--- src/rtl/vip_stream_reader_pkg.sv ---
// Shared types and defaults for the VIP stream reader: FSM encoding and the
// per-pixel tag bundle that travels alongside pixel data.
package vip_stream_pkg;

  localparam int DIM_W_DEF  = 11;
  localparam int DWIDTH_DEF = 24;

  typedef enum logic [1:0] {
    S_IDLE = 2'd0,
    S_RUN  = 2'd1,
    S_DONE = 2'd2
  } state_t;

  typedef struct packed {
    logic sof;
    logic eol;
    logic eof;
  } tag_t;

  localparam int TAG_W = $bits(tag_t);

endpackage

--- src/rtl/vip_stream_reader_skid2.sv ---
// Two-entry ready/valid buffer. Head drives the output and only changes when
// popped (or when empty), so data is stable while a beat is stalled.
module vip_stream_skid2 #(
  parameter int W = 27
) (
  input  logic         clock,
  input  logic         reset,
  input  logic         push,
  input  logic [W-1:0] push_data,
  output logic         valid,
  output logic [W-1:0] data,
  input  logic         ready,
  output logic [1:0]   occupancy
);

  logic [W-1:0] head;
  logic [W-1:0] tail;
  logic [1:0]   occ;
  logic         pop;

  assign pop       = valid && ready;
  assign valid     = (occ != 2'd0);
  assign data      = head;
  assign occupancy = occ;

  // Upstream never pushes into a full buffer unless a pop happens in the same cycle.
  always_ff @(posedge clock or posedge reset) begin
    if (reset) begin
      head <= '0;
      tail <= '0;
      occ  <= 2'd0;
    end else begin
      case ({push, pop})
        2'b10: begin
          if (occ == 2'd0) head <= push_data;
          else             tail <= push_data;
          occ <= occ + 2'd1;
        end
        2'b01: begin
          head <= tail;
          occ  <= occ - 2'd1;
        end
        2'b11: begin
          if (occ == 2'd1) begin
            head <= push_data;
          end else begin
            head <= tail;
            tail <= push_data;
          end
        end
        default: ;
      endcase
    end
  end

endmodule

--- src/rtl/vip_stream_reader.sv ---
// Pops pixels from a normal-mode VIP FIFO and re-emits them as a tagged
// ready/valid stream. Optional stall/starve counters: VIP_STREAM_READER_STALL_CNT_EN.
module vip_stream_reader
  import vip_stream_pkg::*;
#(
  parameter int DWIDTH = DWIDTH_DEF,
  parameter int DIM_W  = DIM_W_DEF
) (
  input  logic              clock,
  input  logic              reset,
  input  logic              start,
  input  logic [DIM_W-1:0]  width,
  input  logic [DIM_W-1:0]  height,
  input  logic [DIM_W-1:0]  num_frame,
  input  logic [DWIDTH-1:0] fifo_data,
  input  logic              fifo_empty,
  output logic              fifo_rdreq,
  output logic [DWIDTH-1:0] out_data,
  output logic              out_valid,
  input  logic              out_ready,
  output logic              out_sof,
  output logic              out_eol,
  output logic              out_eof,
  output logic              busy,
  output logic              done,
`ifdef VIP_STREAM_READER_STALL_CNT_EN
  output logic [31:0]       stall_cycles,
  output logic [31:0]       starve_cycles,
`endif
  output state_t            fsm_state
);

  localparam int ACC_W = 3 * DIM_W;
  localparam int BUF_W = DWIDTH + TAG_W;

  state_t            state;
  state_t            state_nxt;
  logic [DIM_W-1:0]  w_q, h_q, nf_q;
  logic [DIM_W-1:0]  col, row, frm;
  logic              issue_done;
  logic              rd_pend;
  tag_t              pend_tag;
  tag_t              issue_tag;
  tag_t              buf_tag;
  logic [ACC_W-1:0]  total;
  logic [ACC_W-1:0]  acc_cnt;
  logic              dims_ok;
  logic              take_start;
  logic              last_issue;
  logic              last_accept;
  logic              buf_valid;
  logic              buf_pop;
  logic [BUF_W-1:0]  buf_data;
  logic [1:0]        buf_occ;
  logic [2:0]        load;

  assign dims_ok    = (|width) && (|height) && (|num_frame);
  assign take_start = (state == S_IDLE) && start;

  assign issue_tag.sof = (col == '0) && (row == '0);
  assign issue_tag.eol = (col == w_q - DIM_W'(1));
  assign issue_tag.eof = issue_tag.eol && (row == h_q - DIM_W'(1));
  assign last_issue    = issue_tag.eof && (frm == nf_q - DIM_W'(1));

  // Handshake: a beat transfers on out_valid && out_ready; once out_valid rises,
  // out_data and tags hold until that transfer. Room is judged after this
  // cycle's pop so a 1-deep steady state sustains one pixel per cycle.
  assign buf_pop    = buf_valid && out_ready;
  assign load       = {1'b0, buf_occ} - {2'b00, buf_pop} + {2'b00, rd_pend};
  assign fifo_rdreq = (state == S_RUN) && !fifo_empty && !issue_done && (load < 3'd2);

  assign last_accept = buf_pop && ((acc_cnt + ACC_W'(1)) == total);

  always_comb begin
    state_nxt = state;
    case (state)
      S_IDLE: if (start) state_nxt = dims_ok ? S_RUN : S_DONE;
      S_RUN:  if (last_accept) state_nxt = S_DONE;
      S_DONE: state_nxt = S_IDLE;
      default: state_nxt = S_IDLE;
    endcase
  end

  always_ff @(posedge clock or posedge reset) begin
    if (reset) begin
      state      <= S_IDLE;
      w_q        <= '0;
      h_q        <= '0;
      nf_q       <= '0;
      col        <= '0;
      row        <= '0;
      frm        <= '0;
      issue_done <= 1'b0;
      rd_pend    <= 1'b0;
      pend_tag   <= '0;
      total      <= '0;
      acc_cnt    <= '0;
    end else begin
      state    <= state_nxt;
      rd_pend  <= fifo_rdreq;
      pend_tag <= issue_tag;
      if (take_start) begin
        w_q        <= width;
        h_q        <= height;
        nf_q       <= num_frame;
        total      <= ACC_W'(width) * ACC_W'(height) * ACC_W'(num_frame);
        col        <= '0;
        row        <= '0;
        frm        <= '0;
        issue_done <= 1'b0;
        acc_cnt    <= '0;
      end else begin
        if (fifo_rdreq) begin
          if (last_issue) issue_done <= 1'b1;
          if (issue_tag.eol) begin
            col <= '0;
            if (issue_tag.eof) begin
              row <= '0;
              frm <= frm + DIM_W'(1);
            end else begin
              row <= row + DIM_W'(1);
            end
          end else begin
            col <= col + DIM_W'(1);
          end
        end
        if (buf_pop) acc_cnt <= acc_cnt + ACC_W'(1);
      end
    end
  end

  // Tags were computed at issue time and ride alongside the FIFO read data.
  vip_stream_skid2 #(.W(BUF_W)) u_skid (
    .clock     (clock),
    .reset     (reset),
    .push      (rd_pend),
    .push_data ({fifo_data, pend_tag}),
    .valid     (buf_valid),
    .data      (buf_data),
    .ready     (out_ready),
    .occupancy (buf_occ)
  );

  assign buf_tag   = buf_data[TAG_W-1:0];
  assign out_data  = buf_data[TAG_W +: DWIDTH];
  assign out_valid = buf_valid;
  assign out_sof   = buf_tag.sof;
  assign out_eol   = buf_tag.eol;
  assign out_eof   = buf_tag.eof;
  assign busy      = (state == S_RUN);
  assign done      = (state == S_DONE);
  assign fsm_state = state;

`ifdef VIP_STREAM_READER_STALL_CNT_EN
  always_ff @(posedge clock or posedge reset) begin
    if (reset) begin
      stall_cycles  <= '0;
      starve_cycles <= '0;
    end else if (take_start) begin
      stall_cycles  <= '0;
      starve_cycles <= '0;
    end else if (state == S_RUN) begin
      if (buf_valid && !out_ready && (stall_cycles != 32'hFFFF_FFFF))
        stall_cycles <= stall_cycles + 32'd1;
      if (fifo_empty && (buf_occ == 2'd0) && (starve_cycles != 32'hFFFF_FFFF))
        starve_cycles <= starve_cycles + 32'd1;
    end
  end
`endif

endmodule
--- config.mk ---
export PLATFORM = asap7
export DESIGN_NAME = vip_stream_reader
export DESIGN_NICKNAME = d
export VERILOG_FILES = /design/src/rtl/vip_stream_reader_pkg.sv /design/src/rtl/vip_stream_reader_skid2.sv /design/src/rtl/vip_stream_reader.sv
export SDC_FILE = /design/constraint.sdc
export NUM_CORES = 1
export LEC_CHECK = 0
export ABC_AREA = 0
export BUFFER_PORTS_ARGS = -buffer_cell BUFx2_ASAP7_75t_R
export CORE_MARGIN = 2
export CORE_UTILIZATION = 32
export CORNER = WC
export DETAILED_ROUTE_END_ITERATION = 10
export GPL_ROUTABILITY_DRIVEN = 0
export HOLD_SLACK_MARGIN = 3.0
export SKIP_CTS_REPAIR_TIMING = 1
export SLEW_MARGIN = 15
export SYNTH_ARGS = -nofsm -noshare
export SYNTH_HDL_FRONTEND = slang
export SYNTH_SLANG_ARGS = --single-unit
--- constraint.sdc ---
# times in ps, capacitances in fF
create_clock -name clock -period 4080 [get_ports clock]
set_input_delay 816 -clock clock [delete_from_list [all_inputs] [get_ports clock]]
set_output_delay 816 -clock clock [all_outputs]
set_load 0.5 [all_outputs]
Word-level counts from Yosys, hierarchy flattened

Index checks and enable logic that the tools add are counted.

Add/subtract/negate cells: 11
Multipliers: 2
Div/mod/pow operators: 0
Magnitude comparators: 1
Equal/unequal tests: 15
Shift operators: 0
Multiplexer cells: 27
Bitwise gates (word level): 0
Reductions and logical operators: 35

Operators by type and width:

| kind                    | count |
|---|---|
| $mux W11                | 11 |
| $mux W27                | 4 |
| $pmux W27 S3            | 1 |
| $mux W33                | 2 |
| $pmux W27 S2            | 1 |
| $add A11 B1 Y11 const B | 3 |
| $add A33 B1 Y33 const B | 1 |
| $eq A11 B11 Y1          | 3 |
| $eq A33 B33 Y1          | 1 |
| $mul A22 B11 Y33        | 1 |
| $reduce_or A11 Y1       | 3 |
| $sub A11 B1 Y11 const B | 3 |
| $logic_not A11 Y1       | 2 |
| $mul A11 B11 Y22        | 1 |
| $reduce_bool A2 Y1      | 8 |
| $logic_and A1 B1 Y1     | 11 |
| $pmux W2 S2             | 2 |
| $reduce_and A2 Y1       | 4 |
| $eq A2 B1 Y1 const B    | 3 |
| $eq A2 B2 Y1 const B    | 3 |
| $mux W2                 | 3 |
| $ne A2 B2 Y1 const B    | 3 |
| $reduce_and A3 Y1       | 2 |
| $logic_not A2 Y1        | 2 |
| other kinds (9)         | 13 |

Register bits after elaboration: 195
Bits in latches: 0
Bits in writable memories: 0
Memory bits (read-only): 0
Input port bits: 62
Output and inout port bits: 33
Word-level logic and storage cells: 108
Memories kept: 0

Longest topological paths before layout

Gate-level depths: netlist of run 1.

Depth in word-level cells: 8
Mapped depth: 44
Depth with buffers taken out: 39

Cells and area by module

A second synthesis of run 1 with hierarchy kept.

Cell total of the unflattened synthesis: 2642
Area, all modules: 327.613 um^2

By module, submodules not included:

| module            | instances | cells each | area an instance (um^2) | seq. area each (um^2) |
|---|---|---|---|---|
| vip_stream_reader | 1         | 2411       | 289.880                 | 52.692 |
| vip_stream_skid2  | 1         | 231        | 37.733                  | 21.228 |

Worst setup path before layout of run 1

No wires, ideal clock.

Kind: input port to flip-flop
From: in width[1]
To: reg total[32]
Setup time: 39.6 ps
Data arrival time: 2848.0 ps
Required time: 4040.4 ps
Slack: 1192.4 ps
Stages on the path: 39
Buffers on the path: 3
Cells stage by stage: BUFx2 > BUFx2 > AND2x2 > XNOR2x2 > XNOR2x2 > FAx1 > INVx1 > FAx1 > INVx1 > FAx1 > INVx1 > FAx1 > XOR2x2 > NAND2x1 > AND3x1 > AO21x1 > OR3x1 > OA211x2 > [3 not listed] > FAx1 > FAx1 > INVx1 > FAx1 > INVx1 > FAx1 > INVx1 > FAx1 > MAJx2 > MAJx2 > OR2x2 > AO21x1 > AO221x1 > AND3x1 > OA31x2 > OR2x2 > OA211x2 > AOI22x1

Longest elaborated chain between the ends: 2

RTL lines:

| item                 | RTL line                 | RTL |
|---|---|---|
| from (decl)          | vip_stream_reader.sv:12  | `input logic [DIM_W-1:0] width,` |
| $mul A11 B11 Y22     | vip_stream_reader.sv:106 | `total <= ACC_W'(width) * ACC_W'(height) * ACC_W'(num_frame);` |
| $mul A22 B11 Y33     | vip_stream_reader.sv:106 |  |
| to (signal assigned) | vip_stream_reader.sv:106 |  |
| to (decl)            | vip_stream_reader.sv:45  | `logic [ACC_W-1:0] total;` |

Every way passes these cells.
A chain may end at the register's enable or synchronous reset.

Worst setup path in the final report of run 1

From: in width[2]
To: reg total[32]

The elaborated chain is that of the path after synthesis.

==> flow_summary.json, run 1 <==
{
  "yosys.area_share.adder": 0.1709,
  "synthCells": 2709,
  "fp.dieW_um": 36.31,
  "ys_seq_area_frac": 0.2213,
  "grt_pass1_wl_mm": 10.31,
  "initial_core_util": 0.3225,
  "synthXorXnorAreaFrac": 0.1301,
  "diodes": 0,
  "cp.required_ps": 4153,
  "cts_made_buffers": 17,
  "yosysWarningCount": 1,
  "drive_gt1_frac": 0.3561,
  "min-delay-start": "pend_tag[2]$_DFF_PP0_",
  "portBuffers": 94,
  "dieHeight_um": 36.31,
  "grt-ovfl-total": 0,
  "root_buffer": "BUFx8",
  "yosysUniqueCellTypes": 40,
  "relSlewSlack": 0.1837,
  "hold_viol": 0,
  "arrival_ps": 3031,
  "wl_per_cell_um": 1.981,
  "fill_cells": 5036,
  "synth_flop_cell": "DFFASRHQNx1",
  "pin_count": 95,
  "async_flop_share": 1.000,
  "rsz0062_at_grt": "no",
  "synth_top_area_share": 0.2213,
  "grt_pass1_vias": 20000,
  "grt_max_degree": 71,
  "r2r_start": "acc_cnt[0]$_DFFE_PP0P_",
  "period_needed_ps": 2958,
  "synth_comb_area_leader": "simple AND/OR/NAND/NOR gates",
  "crit_path_start": "width[2]",
  "fmaxAchievable_mhz": 338.1,
  "cts_tree": "done",
  "synth_compound_area_frac": 0.1292,
  "tightest_slew_ps": 261.2,
  "maxCapViolCount": 0,
  "antenna_violating_nets_post_route": 0,
  "drc": 0,
  "fin_crit_sh": 0.7250,
  "reg2reg_to": "fsm_state[1]$_DFFE_PP0P_",
  "clkLatencyLatePin_ps": 131,
  "synth.top_cells.by_count": "INVx1 (467), AND2x2 (315), FAx1 (252)",
  "core_area_sq_um": 1036,
  "die_area_sq_um": 1318,
  "post-synth-top-count-cell": "INVx1",
  "max_stage_delay_ps": 184,
  "drt_iter0_drc": 520,
  "clock-sinks": 195,
  "reg2reg_slack_ps": 3038,
  "crit_path_end": "total[32]$_DFFE_PP0P_",
  "crit_fanout": 18,
  "worst_path_most_repeated_cell": "FAx1",
  "outcome": "completed",
  "clk_pin_slew_ps": 23,
  "use_m3": 0.1154,
  "use_m2": 0.1483,
  "synth_simple_gate_area_share": 0.2528,
  "hpwl_mm": 4.978,
  "crit_type": "input port to flop",
  "syn_to_final_growth_pct": 6.608,
  "first_pass_iters": 4,
  "synth_area_sq_um": 334.1,
  "end_kind": "flop",
  "start_kind": "input port",
  "r2r_cells": 11,
  "syn_avg_cell_area_sq_um": 0.1233,
  "use_m4": 0.01373,
  "finalSetupTns_ps": 0,
  "track_usage": 0.05886,
  "synthTopCellsByArea": "DFFASRHQNx1 (22%), FAx1 (15%), XNOR2x2 (8.9%)",
  "synth_seq_cells": 195,
  "whs_ps": 81.07,
  "setup_viol": 0,
  "fin_nets": 3189,
  "fin_skew_ps": 22.45,
  "top_usage_layer": "M2",
  "ctsHtreeMaxLevel": 4,
  "clk_path_buf_depth": 2,
  "cp_slowest_cell": "FAx1",
  "drt-total-wl_mm": 6.310,
  "vias": 21530,
  "via_per_inst": 6.759,
  "yosysTopAreaCell": "DFFASRHQNx1",
  "slew_viol_final": 0,
  "hold_class": "flop to flop",
  "rows": 119
}
[flip-flops by register name, summed over array words and instances (netlist names)]
| name | flops |
|---|---|
| h_q | 11 |
| fsm_state | 2 |
| w_q | 11 |
| total | 33 |
| frm | 11 |
| rd_pend | 1 |
| issue_done | 1 |
| row | 11 |
| pend_tag | 3 |
| acc_cnt | 33 |
| u_skid.tail | 27 |
| nf_q | 11 |
| u_skid.data | 27 |
| u_skid.occupancy | 2 |
| col | 11 |
[placed cells by master (no fill, tap or decap), types with 3 or more instances in the layout]
cell and instances:
BUFx5 5, OR4x1 32, XNOR2x2 186, OA22x2 8, DFFASRHQNx1 195, OR5x1 9, OA31x2 3, NAND2x1 244
BUFx16f 16, AOI21x1 23, AO22x1 3, TIEHIx1 195, AOI211x1 10, MAJx2 43, OAI22x1 5, INVx5 3
AO221x1 4, INVx4 4, OR2x2 70, AND5x1 19, AOI22x1 4, NAND3x1 3, NOR3x1 4, AO21x1 90
FAx1 252, AND4x1 24, OA211x2 51, AO211x2 7, OR3x1 73, AO32x1 8, XOR2x2 85, NOR2x1 57
OAI21x1 47, AND2x2 315, INVx1 466, OA21x2 114, AND3x1 91, BUFx2 100
[metal layers]
layer	part of all wire	routed length (um)
M2	0.43	2690
M3	0.49	3093
M4	0.068	427
M5	0.016	98
M6	0	0
M7	0	0
[layout make-up]
class	count	area, sq um	share of cell area
multi-input combinational	1890	228.2	0.6407
sequential	195	73.92	0.2076
inverter	467	20.47	0.05748
tap	298	8.690	0.02440
tie	195	8.529	0.02395
timing repair buffer	109	8.311	0.02334
clock buffer	19	5.686	0.01597
clock inverter	12	2.347	0.006591
[worst max-delay path: cells and delay by family]
family | cells | cell delay (ps)
AOI/OAI and AO/OA | 8 | 399
buffers and inverters | 8 | 274
xor gates and xnor gates | 1 | 85
and+or+nand+nor | 8 | 303
adders and majority gates | 12 | 1144
[kinds of logic after synthesis]
family / after synthesis
other: 1
and+or+nand+nor: 941
xor gates and xnor gates: 271
adders and majority gates: 295
buffers and inverters: 623
DFF: 195
AOI/OAI and AO/OA: 383
[worst min path at each step]
stage / end / cells past startpoint
after detailed placement: u_skid.data[1]$_DFFE_PP0P_ / 1
after CTS: u_skid.data[2]$_DFFE_PP0P_ / 1
after floorplan: u_skid.data[1]$_DFFE_PP0P_ / 1
after global placement: u_skid.data[2]$_DFFE_PP0P_ / 1
after global routing: u_skid.data[2]$_DFFE_PP0P_ / 1
final: u_skid.data[2]$_DFFE_PP0P_ / 1
[stage by stage]
step	instances	cell area [sq um]	utilization	setup WS, ps
after floorplan	2903	342.5	-	1192
after global routing	3185	356.1	0.3438	1015
after detailed placement	3154	348.1	0.3361	1004
final	3185	356.1	0.3438	1122
after global placement	3152	347.8	0.3358	1011
after CTS	3185	356.1	0.3438	1131
Power of run 1 is left out: the tool's default activity adds up to more than one toggle a clock period on the data nets, which glitch-free logic cannot reach.
==> run 2: changes to the inputs <==
==> constraint.sdc (replaced) <==
# times in ps, capacitances in fF
create_clock -name clock -period 2780 [get_ports clock]
set_input_delay 556 -clock clock [delete_from_list [all_inputs] [get_ports clock]]
set_output_delay 556 -clock clock [all_outputs]
set_load 0.5 [all_outputs]
==> flow_summary.json, run 2 (synthesis results as in run 1) <==
{
  "outcome": "completed",
  "fp.dieW_um": 36.31,
  "cts_made_buffers": 17,
  "clk_pin_slew_ps": 22,
  "dieHeight_um": 36.31,
  "reg_top3": "acc_cnt (33), total (33)",
  "hpwl_mm": 4.966,
  "wl_per_cell_um": 1.950,
  "clk_path_buf_depth": 2,
  "cp_top_family": "adder cells",
  "hold_class": "flop to flop",
  "final_common_cell": "INVx1",
  "track_usage": 0.05864,
  "grt_max_degree": 65,
  "m3_length_mm": 3.047,
  "cts_tree": "done",
  "rsz0062_at_grt": "no",
  "max_stage_delay_ps": 186,
  "top_layer": "M5",
  "setup_viol": 0,
  "drt_iter0_drc": 595,
  "fin_skew_ps": 13.36,
  "slew_viol_final": 0,
  "root_buffer": "BUFx8",
  "cp_slowest_cell": "FAx1",
  "core_area_sq_um": 1036,
  "portBuffers": 94,
  "worst_path_most_repeated_cell": "FAx1",
  "path_buf_inv": 9,
  "initial_core_util": 0.3225,
  "fill_cells": 5099,
  "grt-ovfl-total": 0,
  "grt_pass1_wl_mm": 10.28,
  "finalSetupTns_ps": 0,
  "vias": 21530,
  "drive_gt1_frac": 0.3607,
  "period_needed_ps": 2615,
  "syn_to_final_growth_pct": 6.992,
  "cp.required_ps": 2854,
  "maxCapViolCount": 0,
  "fin_nets": 3209,
  "drc": 0,
  "relSlewSlack": 0.2288,
  "clkLatencyLatePin_ps": 125,
  "ctsHtreeMaxLevel": 4,
  "wl_m4_um": 417,
  "via_per_inst": 6.716,
  "arrival_ps": 2689,
  "final_cell_mix": "INVx1 (466), AND2x2 (315), FAx1 (252), NAND2x1 (244)",
  "diodes": 0,
  "start_kind": "input port",
  "crit_fanout": 14,
  "rows": 119,
  "first_pass_iters": 4,
  "pin_count": 95,
  "antenna_violating_nets_post_route": 0,
  "clock-sinks": 195,
  "wirelength_m2_mm": 2.689,
  "fin_crit_sh": 0.9406,
  "end_kind": "flop",
  "fmaxAchievable_mhz": 382.4,
  "grt_pass1_vias": 19920,
  "drt-total-wl_mm": 6.251,
  "crit_type": "input port to flop",
  "tightest_slew_ps": 246.8,
  "hold_viol": 0,
  "die_area_sq_um": 1318
}
==> run 2: worst reg2reg max path: stages, from the launching register on <==
cell         delay, ps
DFFASRHQNx1        139
OR4x1              112
OR5x1              118
OR5x1              117
OR3x1              112
OR2x2               65
OR4x1               78
OR3x1               59
XOR2x2              48
XOR2x2              50
AND5x1              76
AO21x2              43
==> run 2: per-layer routing <==
metal,global-route usage,vias to the layer above
M1,-,8114
M5,0.01017,0
M2,0.1481,12510
M3,0.1146,840
M7,0,-
M6,0,0
M4,0.01309,65
==> run 2: area by class of cell <==
cell class | count | area, sq um | share of cell area
clock buffer | 20 | 5.730 | 0.01603
timing repair buffer | 129 | 9.725 | 0.02721
sequential | 195 | 73.92 | 0.2068
clock inverter | 12 | 2.172 | 0.006078
multi-input combinational | 1890 | 228.2 | 0.6384
tap | 298 | 8.690 | 0.02431
inverter | 467 | 20.47 | 0.05727
tie | 195 | 8.529 | 0.02386
==> run 2: path summary, 6_finish.rpt <==
path | slack (ps) | start | cells past startpoint | to
min reg2reg | 82 | pend_tag[2]$_DFF_PP0_ | 1 | u_skid.data[2]$_DFFE_PP0P_
min in group asynchronous | 492 | reset | 2 | u_skid.data[20]$_DFFE_PP0P_
max reg2reg | 1733 | acc_cnt[0]$_DFFE_PP0P_ | 11 | fsm_state[1]$_DFFE_PP0P_
max in group asynchronous | 1919 | reset | 4 | w_q[2]$_DFFE_PP0P_
max | 165 | height[5] | 38 | total[32]$_DFFE_PP0P_
min | 82 | pend_tag[2]$_DFF_PP0_ | 1 | u_skid.data[2]$_DFFE_PP0P_
==> run 2: through the flow <==
| stage | cell area [sq um] | hold WS [ps] | std cells | util | setup WS [ps] |
|---|---|---|---|---|---|
| after floorplan | 342.5 | 78.81 | 2903 | - | 152.4 |
| after global placement | 349.1 | 82.15 | 3170 | 0.3370 | 55.83 |
| final | 357.4 | 82.08 | 3206 | 0.3451 | 165.2 |
| after detailed placement | 349.4 | 82.51 | 3172 | 0.3373 | 13.37 |
| after global routing | 357.4 | 85.65 | 3206 | 0.3451 | 60.64 |
| after CTS | 357.3 | 82.57 | 3204 | 0.3449 | 144.6 |
Power of run 2 is left out for the same reason.
==> run 3: changes to the inputs <==
--- a/config.mk
+++ b/config.mk
@@ -7,9 +7,10 @@
 export LEC_CHECK = 0
 export ABC_AREA = 0
 export BUFFER_PORTS_ARGS = -buffer_cell BUFx2_ASAP7_75t_R
-export CORE_MARGIN = 2
+export CORE_MARGIN = 0.75
 export CORE_UTILIZATION = 32
 export CORNER = WC
+export CTS_BUF_LIST = BUFx4_ASAP7_75t_R BUFx8_ASAP7_75t_R BUFx16f_ASAP7_75t_R
 export DETAILED_ROUTE_END_ITERATION = 10
 export GPL_ROUTABILITY_DRIVEN = 0
 export HOLD_SLACK_MARGIN = 3.0
==> flow_summary.json, run 3 (synthesis results as in run 1) <==
{
  "grt_max_degree": 82,
  "cp_top_family": "adder cells",
  "reg_top3": "acc_cnt (33), total (33)",
  "wl_per_cell_um": 1.959,
  "tightest_slew_ps": 230.7,
  "antenna_violating_nets_post_route": 0,
  "drive_gt1_frac": 0.3594,
  "cts_tree": "done",
  "syn_to_final_growth_pct": 7.263,
  "drc": 0,
  "m3_length_mm": 3.125,
  "fp.dieW_um": 33.81,
  "setup_viol": 0,
  "vias": 21660,
  "period_needed_ps": 2624,
  "crit_type": "input port to flop",
  "max_stage_delay_ps": 182,
  "wirelength_m2_mm": 2.657,
  "drt_iter0_drc": 523,
  "clkLatencyLatePin_ps": 127,
  "pin_count": 95,
  "first_pass_iters": 4,
  "hold_viol": 0,
  "clk_pin_slew_ps": 26,
  "grt-ovfl-total": 0,
  "finalSetupTns_ps": 0,
  "fin_ws_ps": 156.2,
  "top_layer": "M5",
  "fin_skew_ps": 17.32,
  "start_kind": "input port",
  "drt-total-wl_mm": 6.269,
  "cts_made_buffers": 17,
  "wl_m4_um": 421,
  "ctsHtreeMaxLevel": 4,
  "final_common_cell": "INVx1",
  "outcome": "completed",
  "via_per_inst": 6.767,
  "cp_slowest_cell": "FAx1",
  "clk_path_buf_depth": 2,
  "clock-sinks": 195,
  "slew_viol_final": 0,
  "fin_nets": 3203,
  "arrival_ps": 2695,
  "die_area_sq_um": 1143,
  "worst_path_most_repeated_cell": "FAx1",
  "cp.required_ps": 2852,
  "relSlewSlack": 0.2791,
  "path_buf_inv": 7,
  "core_area_sq_um": 1038,
  "dp_slack_ps": 9.579,
  "hpwl_mm": 4.893,
  "initial_core_util": 0.3220,
  "fmaxAchievable_mhz": 381.1,
  "fill_cells": 5001,
  "root_buffer": "BUFx8",
  "fin_crit_sh": 0.9438,
  "maxCapViolCount": 0,
  "rows": 119,
  "final_cell_mix": "INVx1 (466), AND2x2 (315), FAx1 (252), NAND2x1 (244)",
  "rsz0062_at_grt": "no",
  "dieHeight_um": 33.81,
  "placedCellCount": 3166,
  "crit_fanout": 16,
  "grt_pass1_vias": 20290,
  "grt_pass1_wl_mm": 10.33,
  "end_kind": "flop",
  "portBuffers": 94,
  "track_usage": 0.06796,
  "layoutNonFillerInstCount": 3200,
  "hold_class": "flop to flop",
  "diodes": 0
}
==> run 3: per-layer routing <==
layer	global-route usage	vias up
M3	0.1356	830
M7	0	-
M5	0.009184	0
M4	0.01453	66
M2	0.1714	12670
M6	0	0
M1	-	8094
==> run 3: layout make-up <==
| cell class | instances | area, sq um | share of cell area |
|---|---|---|---|
| Clock inverter | 14 | 3.835 | 0.01070 |
| Tie cell | 195 | 8.529 | 0.02380 |
| Inverter | 467 | 20.47 | 0.05713 |
| Timing Repair Buffer | 123 | 9.215 | 0.02572 |
| Clock buffer | 18 | 5.482 | 0.01530 |
| Multi-Input combinational cell | 1890 | 228.2 | 0.6368 |
| Tap cell | 298 | 8.690 | 0.02425 |
| Sequential cell | 195 | 73.92 | 0.2063 |
==> run 3: path summary, 6_finish.rpt <==
kind                                        start  depth (start not counted)  slack [ps]                          to
min reg2reg                 pend_tag[1]$_DFF_PP0_                          1          81  u_skid.data[1]$_DFFE_PP0P_
max reg2reg                acc_cnt[0]$_DFFE_PP0P_                         11        1736    fsm_state[1]$_DFFE_PP0P_
min in group asynchronous                   reset                          2         486      acc_cnt[6]$_DFFE_PP0P_
max in group asynchronous                   reset                          4        1916          w_q[5]$_DFFE_PP0P_
min                         pend_tag[1]$_DFF_PP0_                          1          81  u_skid.data[1]$_DFFE_PP0P_
max                                     height[2]                         37         156       total[32]$_DFFE_PP0P_
==> run 3: through the flow <==
stage | hold slack, ps | cell area [sq um] | utilization
floorplan | 78.81 | 342.5 | -
global placement | 81.64 | 348.9 | 0.3362
detailed placement | 82.64 | 348.9 | 0.3362
CTS | 82.14 | 358.2 | 0.3452
global route | 82.42 | 358.3 | 0.3454
finish | 81.30 | 358.3 | 0.3454
Power of run 3 is left out for the same reason.
